## src/rtl/clock_mode_ctrl.sv

```systemverilog
// Mode/sub-state controller for the clock, stopwatch and alarm display path.
// Turns one-cycle button pulses, the 1 Hz tick and alarm match into a display-select code.
module clock_mode_ctrl #(
  parameter int RING_SECS = 10
) (
  input  logic       clk,
  input  logic       rst_n,
  input  logic       btn_mode,
  input  logic       btn_sel,
  input  logic       btn_start,
  input  logic       tick_1hz,
  input  logic       alarm_hit,
  output logic [4:0] state,
  output logic       stw_en,
  output logic       stw_clr,
  output logic       lap_hold,
  output logic       aset_inc,
  output logic [1:0] aset_field,
  output logic       buzzer
);

  typedef enum logic [1:0] {
    MODE_CLOCK = 2'd0,
    MODE_STW   = 2'd1,
    MODE_ASET  = 2'd2
  } mode_t;

  localparam logic [1:0] STW_IDLE  = 2'b00;
  localparam logic [1:0] STW_RUN   = 2'b01;
  localparam logic [1:0] STW_PAUSE = 2'b11;
  localparam logic [1:0] STW_LAP   = 2'b10;
  localparam logic [5:0] RING_LIMIT = 6'(RING_SECS);

  mode_t      mode_reg, mode_next;
  logic [1:0] sub_reg, sub_next;
  logic [1:0] stw_sub_reg, stw_sub_next;
  logic       ringing_reg, ringing_next;
  logic [5:0] ring_cnt_reg, ring_cnt_next;
  logic       ring_vis_reg, ring_vis_next;
  logic       alarm_q_reg;

  logic       any_btn;
  logic       alarm_edge;
  logic       act;
  logic       stw_clr_next;
  logic       aset_inc_next;
  logic [1:0] disp_sub;
  logic [4:0] state_next;
  logic [1:0] aset_field_next;

  assign any_btn    = btn_mode | btn_sel | btn_start;
  assign alarm_edge = alarm_hit & ~alarm_q_reg;

  always_comb begin
    mode_next     = mode_reg;
    sub_next      = sub_reg;
    stw_sub_next  = stw_sub_reg;
    ringing_next  = ringing_reg;
    ring_cnt_next = ring_cnt_reg;
    ring_vis_next = ring_vis_reg;
    stw_clr_next  = 1'b0;
    aset_inc_next = 1'b0;
    act           = 1'b1;

    // A button pressed while ringing only dismisses the ring.
    if (ringing_reg) begin
      if (any_btn) begin
        ringing_next  = 1'b0;
        ring_vis_next = 1'b0;
        act           = 1'b0;
      end else if (tick_1hz) begin
        ring_cnt_next = ring_cnt_reg + 6'd1;
        ring_vis_next = ~ring_vis_reg;
        if (ring_cnt_next == RING_LIMIT) begin
          ringing_next  = 1'b0;
          ring_vis_next = 1'b0;
        end
      end
    end else if (alarm_edge) begin
      ringing_next  = 1'b1;
      ring_cnt_next = 6'd0;
      ring_vis_next = 1'b1;
    end

    if (act) begin
      if (btn_mode) begin
        sub_next = 2'b00;
        case (mode_reg)
          MODE_CLOCK: mode_next = MODE_STW;
          MODE_STW:   mode_next = MODE_ASET;
          default:    mode_next = MODE_CLOCK;
        endcase
      end else if (btn_sel) begin
        case (mode_reg)
          MODE_CLOCK: begin
            case (sub_reg)
              2'b00:   sub_next = 2'b01;
              2'b01:   sub_next = 2'b10;
              default: sub_next = 2'b00;
            endcase
          end
          MODE_STW: begin
            case (stw_sub_reg)
              STW_RUN:   stw_sub_next = STW_LAP;
              STW_LAP:   stw_sub_next = STW_RUN;
              STW_PAUSE: begin
                stw_sub_next = STW_IDLE;
                stw_clr_next = 1'b1;
              end
              default:   stw_sub_next = stw_sub_reg;
            endcase
          end
          default: begin
            case (sub_reg)
              2'b00:   sub_next = 2'b01;
              2'b01:   sub_next = 2'b11;
              2'b11:   sub_next = 2'b10;
              default: sub_next = 2'b00;
            endcase
          end
        endcase
      end else if (btn_start) begin
        if (mode_reg == MODE_STW) begin
          case (stw_sub_reg)
            STW_IDLE:  stw_sub_next = STW_RUN;
            STW_RUN:   stw_sub_next = STW_PAUSE;
            STW_PAUSE: stw_sub_next = STW_RUN;
            default:   stw_sub_next = stw_sub_reg;
          endcase
        end else if (mode_reg == MODE_ASET && sub_reg != 2'b00) begin
          aset_inc_next = 1'b1;
        end
      end
    end

    // The stopwatch keeps its own sub so it survives leaving and re-entering STW.
    disp_sub   = (mode_next == MODE_STW) ? stw_sub_next : sub_next;
    state_next = {mode_next == MODE_STW, mode_next == MODE_ASET, disp_sub,
                  ring_vis_next & (mode_next == MODE_CLOCK)};

    aset_field_next = 2'd0;
    if (mode_next == MODE_ASET) begin
      case (sub_next)
        2'b11:   aset_field_next = 2'd1;
        2'b10:   aset_field_next = 2'd2;
        default: aset_field_next = 2'd0;
      endcase
    end
  end

  always_ff @(posedge clk) begin
    if (!rst_n) begin
      mode_reg     <= MODE_CLOCK;
      sub_reg      <= 2'b00;
      stw_sub_reg  <= STW_IDLE;
      ringing_reg  <= 1'b0;
      ring_cnt_reg <= 6'd0;
      ring_vis_reg <= 1'b0;
      alarm_q_reg  <= 1'b1;
      state        <= 5'b00000;
      stw_en       <= 1'b0;
      stw_clr      <= 1'b0;
      lap_hold     <= 1'b0;
      aset_inc     <= 1'b0;
      aset_field   <= 2'd0;
      buzzer       <= 1'b0;
    end else begin
      mode_reg     <= mode_next;
      sub_reg      <= sub_next;
      stw_sub_reg  <= stw_sub_next;
      ringing_reg  <= ringing_next;
      ring_cnt_reg <= ring_cnt_next;
      ring_vis_reg <= ring_vis_next;
      alarm_q_reg  <= alarm_hit;
      state        <= state_next;
      stw_en       <= (stw_sub_next == STW_RUN) || (stw_sub_next == STW_LAP);
      stw_clr      <= stw_clr_next;
      lap_hold     <= (stw_sub_next == STW_LAP);
      aset_inc     <= aset_inc_next;
      aset_field   <= aset_field_next;
      buzzer       <= ringing_next;
    end
  end

endmodule

```

## config.mk

```make
export PLATFORM = asap7
export DESIGN_NAME = clock_mode_ctrl
export DESIGN_NICKNAME = d
export VERILOG_FILES = /design/src/rtl/clock_mode_ctrl.sv
export SDC_FILE = /design/constraint.sdc
export NUM_CORES = 1
export LEC_CHECK = 0
export BUFFER_PORTS_ARGS = -buffer_cell BUFx2_ASAP7_75t_R
export CAP_MARGIN = 20
export CELL_PAD_IN_SITES_DETAIL_PLACEMENT = 1
export CELL_PAD_IN_SITES_GLOBAL_PLACEMENT = 2
export CORE_UTILIZATION = 40
export CORNER = WC
export DETAILED_ROUTE_END_ITERATION = 8
export PLACE_DENSITY_LB_ADDON = 0.05
export SYNTH_ARGS = -nofsm -noshare
export SYNTH_HDL_FRONTEND = slang
export SYNTH_SLANG_ARGS = --single-unit
```

## constraint.sdc

```tcl
# times in ps, capacitances in fF
create_clock -name clk -period 750 [get_ports clk]
set_input_delay 0 -clock clk [delete_from_list [all_inputs] [get_ports clk]]
set_output_delay 0 -clock clk [all_outputs]
set_load 5 [all_outputs]
```

==> run summary, run 1 <==
status = finished clean
number of flip-flops in the largest register = 6
DR iter-0 viols = 28
Total GRT Usage = 5.84%
commonest register cell after synthesis = DFFHQNx1
share of post-route cells with drive strength above 1 = 37.1%
largest family of logic cells by synthesized area = simple AND/OR/NAND/NOR gates
syn avg cell area = 0.121 µm²
clock skew = 7.86 ps
Setup WS pre-CTS = 343 ps
# placed instances = 223
Adder-Cell Fraction of Synth Area = 0%
arrival time of the worst setup path = 492 ps
Syn. warnings = 1
Final #Nets = 195
Pins Over Slew Limit = 0
multi-input combinational cell area = 10.2 µm²
Static Leak = 286 nW
clock buffer depth = 2
Port Buffers = 18
core area = 47.4 µm²
ys async rst share = 0%
Fillers = 335
post-synthesis xor/xnor area fraction = 0%
peak supply drop = 586 µV
post-synthesis simple-gate area fraction = 27.4%
Hold Slack = 10.9 ps
Crit Path Category = flop to flop
GPL Wtd Cong = 0.496
# IOs = 19
#FFs+latches synth = 26
CTS tree = built
Area growth syn-to-layout = 13.5%
commonest cells after routing, fill and taps aside = BUFx2, DFFHQNx1, INVx1
# Post-CTS Setup Buffers = 0
mapped cell area = 20.0 µm²
H-tree Lvls = 1
minimum clock period = 418 ps
M3 usage = 11.3%
drt wl/cell = 1.54 µm
syn_nets = 172
worst skew pair latency = 74 ps
dpl cell area = 21.8 µm²
Worst-Margin Slew = 162 ps
grt M2 use = 13.4%
CTS root buf = BUFx2
PnR worst setup slack = 332 ps
worst min path class = input pin to flop
compound-gate portion of the synthesized area = 23.4%
CTS clock-pin slew for the worst setup and hold paths = 65 ps
CP required = 824 ps
grt ovf = 0
GR Layer Usage M4 = 1.86%
Horiz. Die Dim = 9.08 µm
final hold vios = 0
PnR Total Power = 0.0566 mW
First-pass DRT Iterations = 3
Setup crit end kind = flop
register area = 7.58 µm²
vias = 1442
RSZ-0062 raised after global routing = no
row count = 25
busiest grt layer = M2
max frequency = 2.39 GHz
vias in the first global route = 1433
setup_tns = 0 ps
DP HPWL = 289 µm
Clock Sinks = 26
initial core utilization = 42.3%
# setup viols final = 0
Util after Layout = 48.0%
Die Y = 9.08 µm
WL final = 364 µm
CTS buffer count = 3
register area share after synthesis = 37.8%
final period utilization = 55.8%
first-pass GRT wire length = 605 µm
# diodes = 0
Slew HR = 49.3%
critical path peak fanout = 14
Netlist cell types = 30
fin cells = 236
Startpoint Class = flop
power density cells = 2490 nW/µm²
commonest non-fill, non-tap cell in the layout = BUFx2
Cells after Synth = 165
via/cell ratio = 6.11
DRC Markers = 0
die area = 82.4 µm²
largest net degree at the start of global routing = 22
post-route design area = 22.8 µm²
ANT nets after route = 0
Max-cap violations = 0
==> path summary, 6_finish.rpt <==
check / startpoint / endpoint / slack [ps] / cells after the start
setup / recovery: ringing_reg / state[1] / 332 / 4
setup reg to reg: ringing_reg / state[1] / 332 / 4
hold / removal: rst_n / ring_cnt_reg[5] / 11 / 3
hold reg to reg: ring_cnt_reg[5] / ring_cnt_reg[5] / 104 / 2
==> layer usage <==
metal	wire, µm	vias to the layer above
M3	168	53
M7	0	-
M6	0	0
M5	11	0
M4	26	12
M2	157	777
M1	-	600
==> layout make-up <==
cell class                      instances  area share, %
Multi-Input combinational cell        101           44.8
Inverter                               28           5.57
Timing Repair Buffer                   28           8.97
Sequential cell                        26           33.3
Tap cell                               50           6.41
Clock buffer                            3          0.961
==> worst max-delay path, cell delays in order (launching register included) <==
cell,delay [ps]
DFFHQNx1,150
INVx1,77
AOI221x1,77
OR3x1,60
OA211x2,54
==> cell usage after synthesis, drive strengths merged (4+ instances only) <==
library cell,n,area (µm²)
OAI21,5,0.583
DFFHQN,26,7.58
NAND2,6,0.525
OA21,13,1.33
AND2,11,0.962
OR3,9,0.787
AND4,6,0.612
AND3,11,0.962
INV,28,1.27
NOR2,8,0.816
OA211,4,0.467
AO21,9,0.787
AOI21,4,0.467
BUF,10,1.01
==> what timing repair did <==
action | in CTS | in global routing
hold endpoints to repair | 19 | 0
resized for setup | 0 | 0
hold buffers | 10 | 0
==> power by group <==
group	internal (mW)	switching, mW
logic	0.00458	0.00520
clock network	0.00326	0.00897
registers	0.0333	0.000992
total	0.0411	0.0152
==> cells by family after synthesis <==
kind of cell | count (synthesis)
AND/OR/NAND/NOR | 59
AO/OA/AOI/OAI | 42
buffers and inverters | 38
flip-flops | 26
Note: power is estimated with default switching activity, not from simulation.
==> inputs of run 2 (changes only) <==
Settings changed: ABC_AREA set to 1, CORE_UTILIZATION 40 to 33.
Clock period 750 ps to 380 ps, I/O delays scaled along.
==> run 2 against run 1 <==
Sequential power is 100% higher. Cell count is 14% higher. Via count is 3.0% lower. Synthesized area is 3.9% higher. Design area is 8.5% higher. Worst setup slack worse by 310 ps. Power is 110% higher. Non-clock buffer count is 4 higher. Routed wire length is 6.9% higher. Flip-flop and latch count stayed put. Highest routed layer unchanged.
==> run summary, run 2 <==
CTS root buf = BUFx2 (unchanged)
post-CTS sizing = 0 (unchanged)
register area = 7.58 µm² (unchanged)
multi-input combinational cell area = 11.1 µm² (was 10.2 µm²)
share of post-route cells with drive strength above 1 = 28.1% (was 37.1%)
CTS tree = built (unchanged)
Static Leak = 286 nW (about the same)
Final #Nets = 219 (was 195)
worst skew pair latency = 76 ps (was 74 ps)
vias in the first global route = 1407 (was 1433)
dpl cell area = 23.8 µm² (was 21.8 µm²)
synth top area cells = DFFHQNx1, NOR2x1, NAND2x1, INVx1, OAI21x1 (was DFFHQNx1, OA21x2, INVx1, AND2x2, AND3x1)
Port Buffers = 18 (unchanged)
# Post-CTS Setup Buffers = 0 (unchanged)
Horiz. Die Dim = 9.95 µm (was 9.08 µm)
Critical Path Most Common Cell = NAND2x1
post-route design area = 24.7 µm² (was 22.8 µm²)
Hold Crit Depth = 5 (was 3)
syn_nets = 186 (was 172)
CP cell instances = NAND2x1, XOR2x2, AO21x1, NAND2x1, NOR3x1 (was INVx1, AOI221x1, OR3x1, OA211x2)
# diodes = 0 (unchanged)
clock buffer depth = 2 (unchanged)
syn avg cell area = 0.116 µm² (was 0.121 µm²)
Total GRT Usage = 5.14% (was 5.84%)
commonest register cell after synthesis = DFFHQNx1 (unchanged)
Register-to-Register Path Depth = 5 (was 4)
Pins Over Slew Limit = 0 (unchanged)
# placed instances = 256 (was 223)
ANT nets after route = 0 (unchanged)
Worst-Margin Slew = 151 ps (was 162 ps)
register area share after synthesis = 36.4% (was 37.8%)
ys async rst share = 0% (unchanged)
Slew HR = 52.8% (was 49.3%)
setup_tns = 0 ps (unchanged)
commonest non-fill, non-tap cell in the layout = INVx1 (was BUFx2)
post-synth top area share = 36.4% (was 37.8%)
Setup crit end kind = flop (unchanged)
most common cell in the synthesized netlist = INVx1 (was DFFHQNx1)
final period utilization = 93.8% (was 55.8%)
initial core utilization = 33.8% (was 42.3%)
via/cell ratio = 5.22 (was 6.11)
DR iter-0 viols = 12 (was 28)
Clock Sinks = 26 (unchanged)
CP max stage delay = 130 ps (was 150 ps)
CP required = 462 ps (was 824 ps)
fin cells = 268 (was 236)
Max stage delay cell, worst path = DFFHQNx1 (unchanged)
Synth area leader = DFFHQNx1 (unchanged)
die area = 98.9 µm² (was 82.4 µm²)
DP HPWL = 319 µm (was 289 µm)
WL final = 389 µm (was 364 µm)
mapped cell area = 20.8 µm² (was 20.0 µm²)
status = finished clean (unchanged)
Setup WS pre-CTS = 24.4 ps (was 343 ps)
power density cells = 4870 nW/µm² (was 2490 nW/µm²)
clock skew = 7.87 ps (was 7.86 ps)
H-tree Lvls = 1 (unchanged)
CTS buffer count = 3 (unchanged)
DRC Markers = 0 (unchanged)
final hold vios = 0 (unchanged)
minimum clock period = 357 ps (was 418 ps)
max frequency = 2.80 GHz (was 2.39 GHz)
Crit Path Category = flop to flop (unchanged)
number of flip-flops in the largest register = 6 (unchanged)
row count = 29 (was 25)
vias = 1399 (was 1442)
arrival time of the worst setup path = 439 ps (was 492 ps)
# setup viols final = 0 (unchanged)
Util after Layout = 40.0% (was 48.0%)
core area = 61.7 µm² (was 47.4 µm²)
commonest cells after routing, fill and taps aside = INVx1, BUFx2, NOR2x1 (was BUFx2, DFFHQNx1, INVx1)
RSZ-0062 raised after global routing = no (unchanged)
critical path peak fanout = 7 (was 14)
PnR worst setup slack = 23.4 ps (was 332 ps)
# IOs = 19 (unchanged)
#FFs+latches synth = 26 (unchanged)
first-pass GRT wire length = 638 µm (was 605 µm)
Netlist cell types = 24 (was 30)
Cells after Synth = 179 (was 165)
grt ovf = 0 (unchanged)
Syn. warnings = 1 (unchanged)
Synth top cells by count = INVx1, NOR2x1, DFFHQNx1 (was DFFHQNx1, INVx1, OA21x2)
worst min path class = input pin to flop (unchanged)
largest net degree at the start of global routing = 14 (was 22)
Max-cap violations = 0 (unchanged)
Fillers = 413 (was 335)
Area growth syn-to-layout = 18.5% (was 13.5%)
First-pass DRT Iterations = 2 (was 3)
peak supply drop = 1240 µV (was 586 µV)
Die Y = 9.95 µm (was 9.08 µm)
drt wl/cell = 1.45 µm (was 1.54 µm)
CTS clock-pin slew for the worst setup and hold paths = 70 ps (was 65 ps)
GPL Wtd Cong = 0.507 (was 0.496)
Startpoint Class = flop (unchanged)
run 2: power by group:
group	internal [mW]	switching (mW)	leakage, nW
registers	0.0668	0.00182	68.0
logic	0.00968	0.0161	216
clock network	0.00644	0.0191	2.83
total	0.0829	0.0370	286
run 2: layout make-up:
type / count / share of cell area, %
Tap cell: 58 / 6.85
Multi-Input combinational cell: 110 / 45.0
Clock buffer: 3 / 0.886
Timing Repair Buffer: 32 / 9.45
Inverter: 39 / 7.09
Sequential cell: 26 / 30.7
run 2: per-layer routing:
metal	vias to the layer above	GRT usage [%]	routed length (µm)
M7	-	0	0
M6	0	0	0
M5	0	1.21	4
M4	8	1.41	25
M3	35	12.1	211
M2	748	9.88	148
M1	608	-	-
run 2: worst max-delay path, delay by kind of cell, from the launching register on:
family           cells  cell delay [ps]
AO/OA/AOI/OAI        1               50
XOR/XNOR             1               56
flip-flops           1              130
AND/OR/NAND/NOR      3              127
run 2: repair_timing:
action	4_1_cts	5_1_grt
endpoints found under the setup margin	0	0
hold buffers	8	1
endpoints found under the hold margin	13	3
run 2: final timing paths:
path / slack, ps / endpoint / start
worst max-delay path: 23 / aset_field[1] / ringing_reg
worst min-delay path: 1 / stw_sub_reg[1] / btn_start
worst max register to register: 23 / aset_field[1] / ringing_reg
worst min register to register: 106 / stw_sub_reg[0] / stw_sub_reg[0]
run 2: metrics by stage:
step	hold slack [ps]	total power, mW
6_report	1.11	0.120
5_1_grt	0.848	0.125
4_1_cts	0.355	0.121
3_5_place_dp	48.3	0.0964
3_3_place_gp	48.1	0.0963
2_1_floorplan	17.0	0.0915
run 2: logic make-up (layout without fill, tap and decap cells):
group	after synthesis	count (layout)	share of synthesized area (%)
compound gates	32	32	16.7
xor+xnor	2	2	1.54
buf+inv	43	74	10.3
simple gates	76	76	35.1
flops	26	26	36.4
==> inputs of run 3 (changes only) <==
Settings changed: CORE_MARGIN set to 1.
Clock period 380 ps to 290 ps, I/O delays scaled along.
==> run 3 against run 2 <==
The run now ends with negative setup slack unresolved. Utilization increased by 6.8 points. Cell count increased by 14%. Flip-flop and latch count unchanged. Hold slack improved by 11 ps. Register-to-register slack got worse by 73 ps. Design area increased by 17%. Worst setup slack got worse by 73 ps. Sequential share of layout area decreased by 4.5 points. Critical path type unchanged. Largest cell class unchanged.
==> run summary, run 3 (synthesis gave the netlist of run 2 again) <==
status = finished, violations left (was finished clean)
failing checks = negative setup slack
post-route design area = 28.9 µm² (was 24.7 µm²)
H-tree Lvls = 1 (unchanged)
vias in the first global route = 1647 (was 1407)
WL final = 396 µm (was 389 µm)
dpl cell area = 26.8 µm² (was 23.8 µm²)
Worst-Margin Slew = 151 ps (about the same)
Register-to-Register Path Depth = 6 (was 5)
Hold Slack = 11.9 ps (was 1.11 ps)
initial core utilization = 33.8% (unchanged)
M2 WL = 147 µm (was 148 µm)
die area = 98.9 µm² (unchanged)
Final #Nets = 256 (was 219)
row count = 29 (unchanged)
CTS buffer count = 3 (unchanged)
Slew HR = 52.9% (was 52.8%)
PnR worst setup slack = -49.7 ps (was 23.4 ps)
share of post-route cells with drive strength above 1 = 45.2% (was 28.1%)
worst min path class = input pin to flop (unchanged)
final period utilization = 117% (was 93.8%)
Crit Path Category = flop to flop (unchanged)
GPL Wtd Cong = 0.503 (was 0.507)
CTS tree = built (unchanged)
# IOs = 19 (unchanged)
# setup viols final = 25 (was 0)
M4 WL post-DR = 18 µm (was 25 µm)
CP max stage delay = 115 ps (was 130 ps)
via/cell ratio = 4.91 (was 5.22)
critical path peak fanout = 4 (was 7)
first-pass GRT wire length = 689 µm (was 638 µm)
clock skew = 9.23 ps (was 7.87 ps)
PnR Total Power = 0.168 mW (was 0.120 mW)
max frequency = 2.94 GHz (was 2.80 GHz)
CTS root buf = BUFx2 (unchanged)
largest net degree at the start of global routing = 16 (was 14)
minimum clock period = 340 ps (was 357 ps)
Total GRT Usage = 5.36% (was 5.14%)
Critical Path Most Common Cell = NOR2x2 (was NAND2x1)
commonest cells after routing, fill and taps aside = BUFx2, INVx1, NOR2x1 (was INVx1, BUFx2, NOR2x1)
fin cells = 306 (was 268)
final hold vios = 0 (unchanged)
peak supply drop = 1500 µV (was 1240 µV)
Horiz. Die Dim = 9.95 µm (unchanged)
worst skew pair latency = 77 ps (was 76 ps)
grt ovf = 0 (unchanged)
ANT nets after route = 0 (unchanged)
power density cells = 5800 nW/µm² (was 4870 nW/µm²)
# diodes = 0 (unchanged)
Startpoint Class = flop (unchanged)
Setup WS pre-CTS = -47.0 ps (was 24.4 ps)
CP required = 346 ps (was 462 ps)
number of flip-flops in the largest register = 6 (unchanged)
DRC Markers = 0 (unchanged)
Clock Sinks = 26 (unchanged)
M3 Wirelength = 223 µm (was 211 µm)
Setup crit end kind = flop (unchanged)
Pins Over Slew Limit = 0 (unchanged)
drt wl/cell = 1.29 µm (was 1.45 µm)
arrival time of the worst setup path = 396 ps (was 439 ps)
RSZ-0062 raised after global routing = yes (was no)
DR iter-0 viols = 10 (was 12)
Area growth syn-to-layout = 38.8% (was 18.5%)
Die Y = 9.95 µm (unchanged)
DP HPWL = 343 µm (was 319 µm)
First-pass DRT Iterations = 3 (was 2)
core area = 61.7 µm² (unchanged)
# placed instances = 289 (was 256)
commonest non-fill, non-tap cell in the layout = BUFx2 (was INVx1)
CP cell instances = NOR2x2, NOR2x1, NAND2x1, AND3x1, NOR2x2, OAI22x1 (was NAND2x1, XOR2x2, AO21x1, NAND2x1, NOR3x1)
Max-cap violations = 0 (unchanged)
Hold Crit Depth = 6 (was 5)
Static Leak = 389 nW (was 286 nW)
Port Buffers = 18 (unchanged)
vias = 1501 (was 1399)
clock buffer depth = 2 (unchanged)
CTS clock-pin slew for the worst setup and hold paths = 74 ps (was 70 ps)
Max stage delay cell, worst path = DFFHQNx1 (unchanged)
[run 3: power breakdown]
group	switching, mW	internal, mW	leakage (nW)
clock	0.0261	0.00971	3.89
combinational	0.0240	0.0179	317
sequential	0.00198	0.0876	68.0
[run 3: final timing paths]
| kind | end | startpoint | slack (ps) |
|---|---|---|---|
| min reg2reg | ring_cnt_reg[5] | ring_cnt_reg[5] | 111 |
| max | state[2] | mode_reg[0] | -50 |
| min | ringing_reg | tick_1hz | 12 |
| max reg2reg | state[2] | mode_reg[0] | -50 |
[run 3: layer usage]
layer	track usage (%)	part of all wire [%]	up-vias
M6	0	0	0
M1	-	-	683
M4	1.36	4.5	11
M3	13.2	56	33
M7	0	0	-
M5	1.21	1.8	0
M2	9.71	37	774
[run 3: what timing repair did]
action / 4_1_cts / 5_1_grt
cloned: 0 / 0
hold endpoints to repair: 12 / 0
hold buffers: 7 / 0
setup buffers: 3 / 3
endpoints found under the setup margin: 24 / 24
gates resized for setup: 16 / 8
pin swaps: 10 / 9
[run 3: per-stage QoR]
stage          utilization (%)  setup TNS (ps)
2_1_floorplan                -            -472
3_3_place_gp              43.4            -488
3_5_place_dp              43.4            -578
4_1_cts                   45.9            -748
5_1_grt                   46.8           -1032
6_report                  46.8            -722
[run 3: worst max-delay path: cells and delay by family (launching register included)]
| family | cells | cell delay [ps] |
|---|---|---|
| simple gates | 5 | 181 |
| compound gates | 1 | 24 |
| flops | 1 | 115 |
[run 3: layout make-up]
type	instances	area (µm²)
fill	453	32.8
multi-input combinational	110	11.9
sequential	26	7.58
timing repair buffer	69	5.64
inverter	39	1.84
tap	58	1.69
clock buffer	3	0.219
clock inverter	1	0.0729
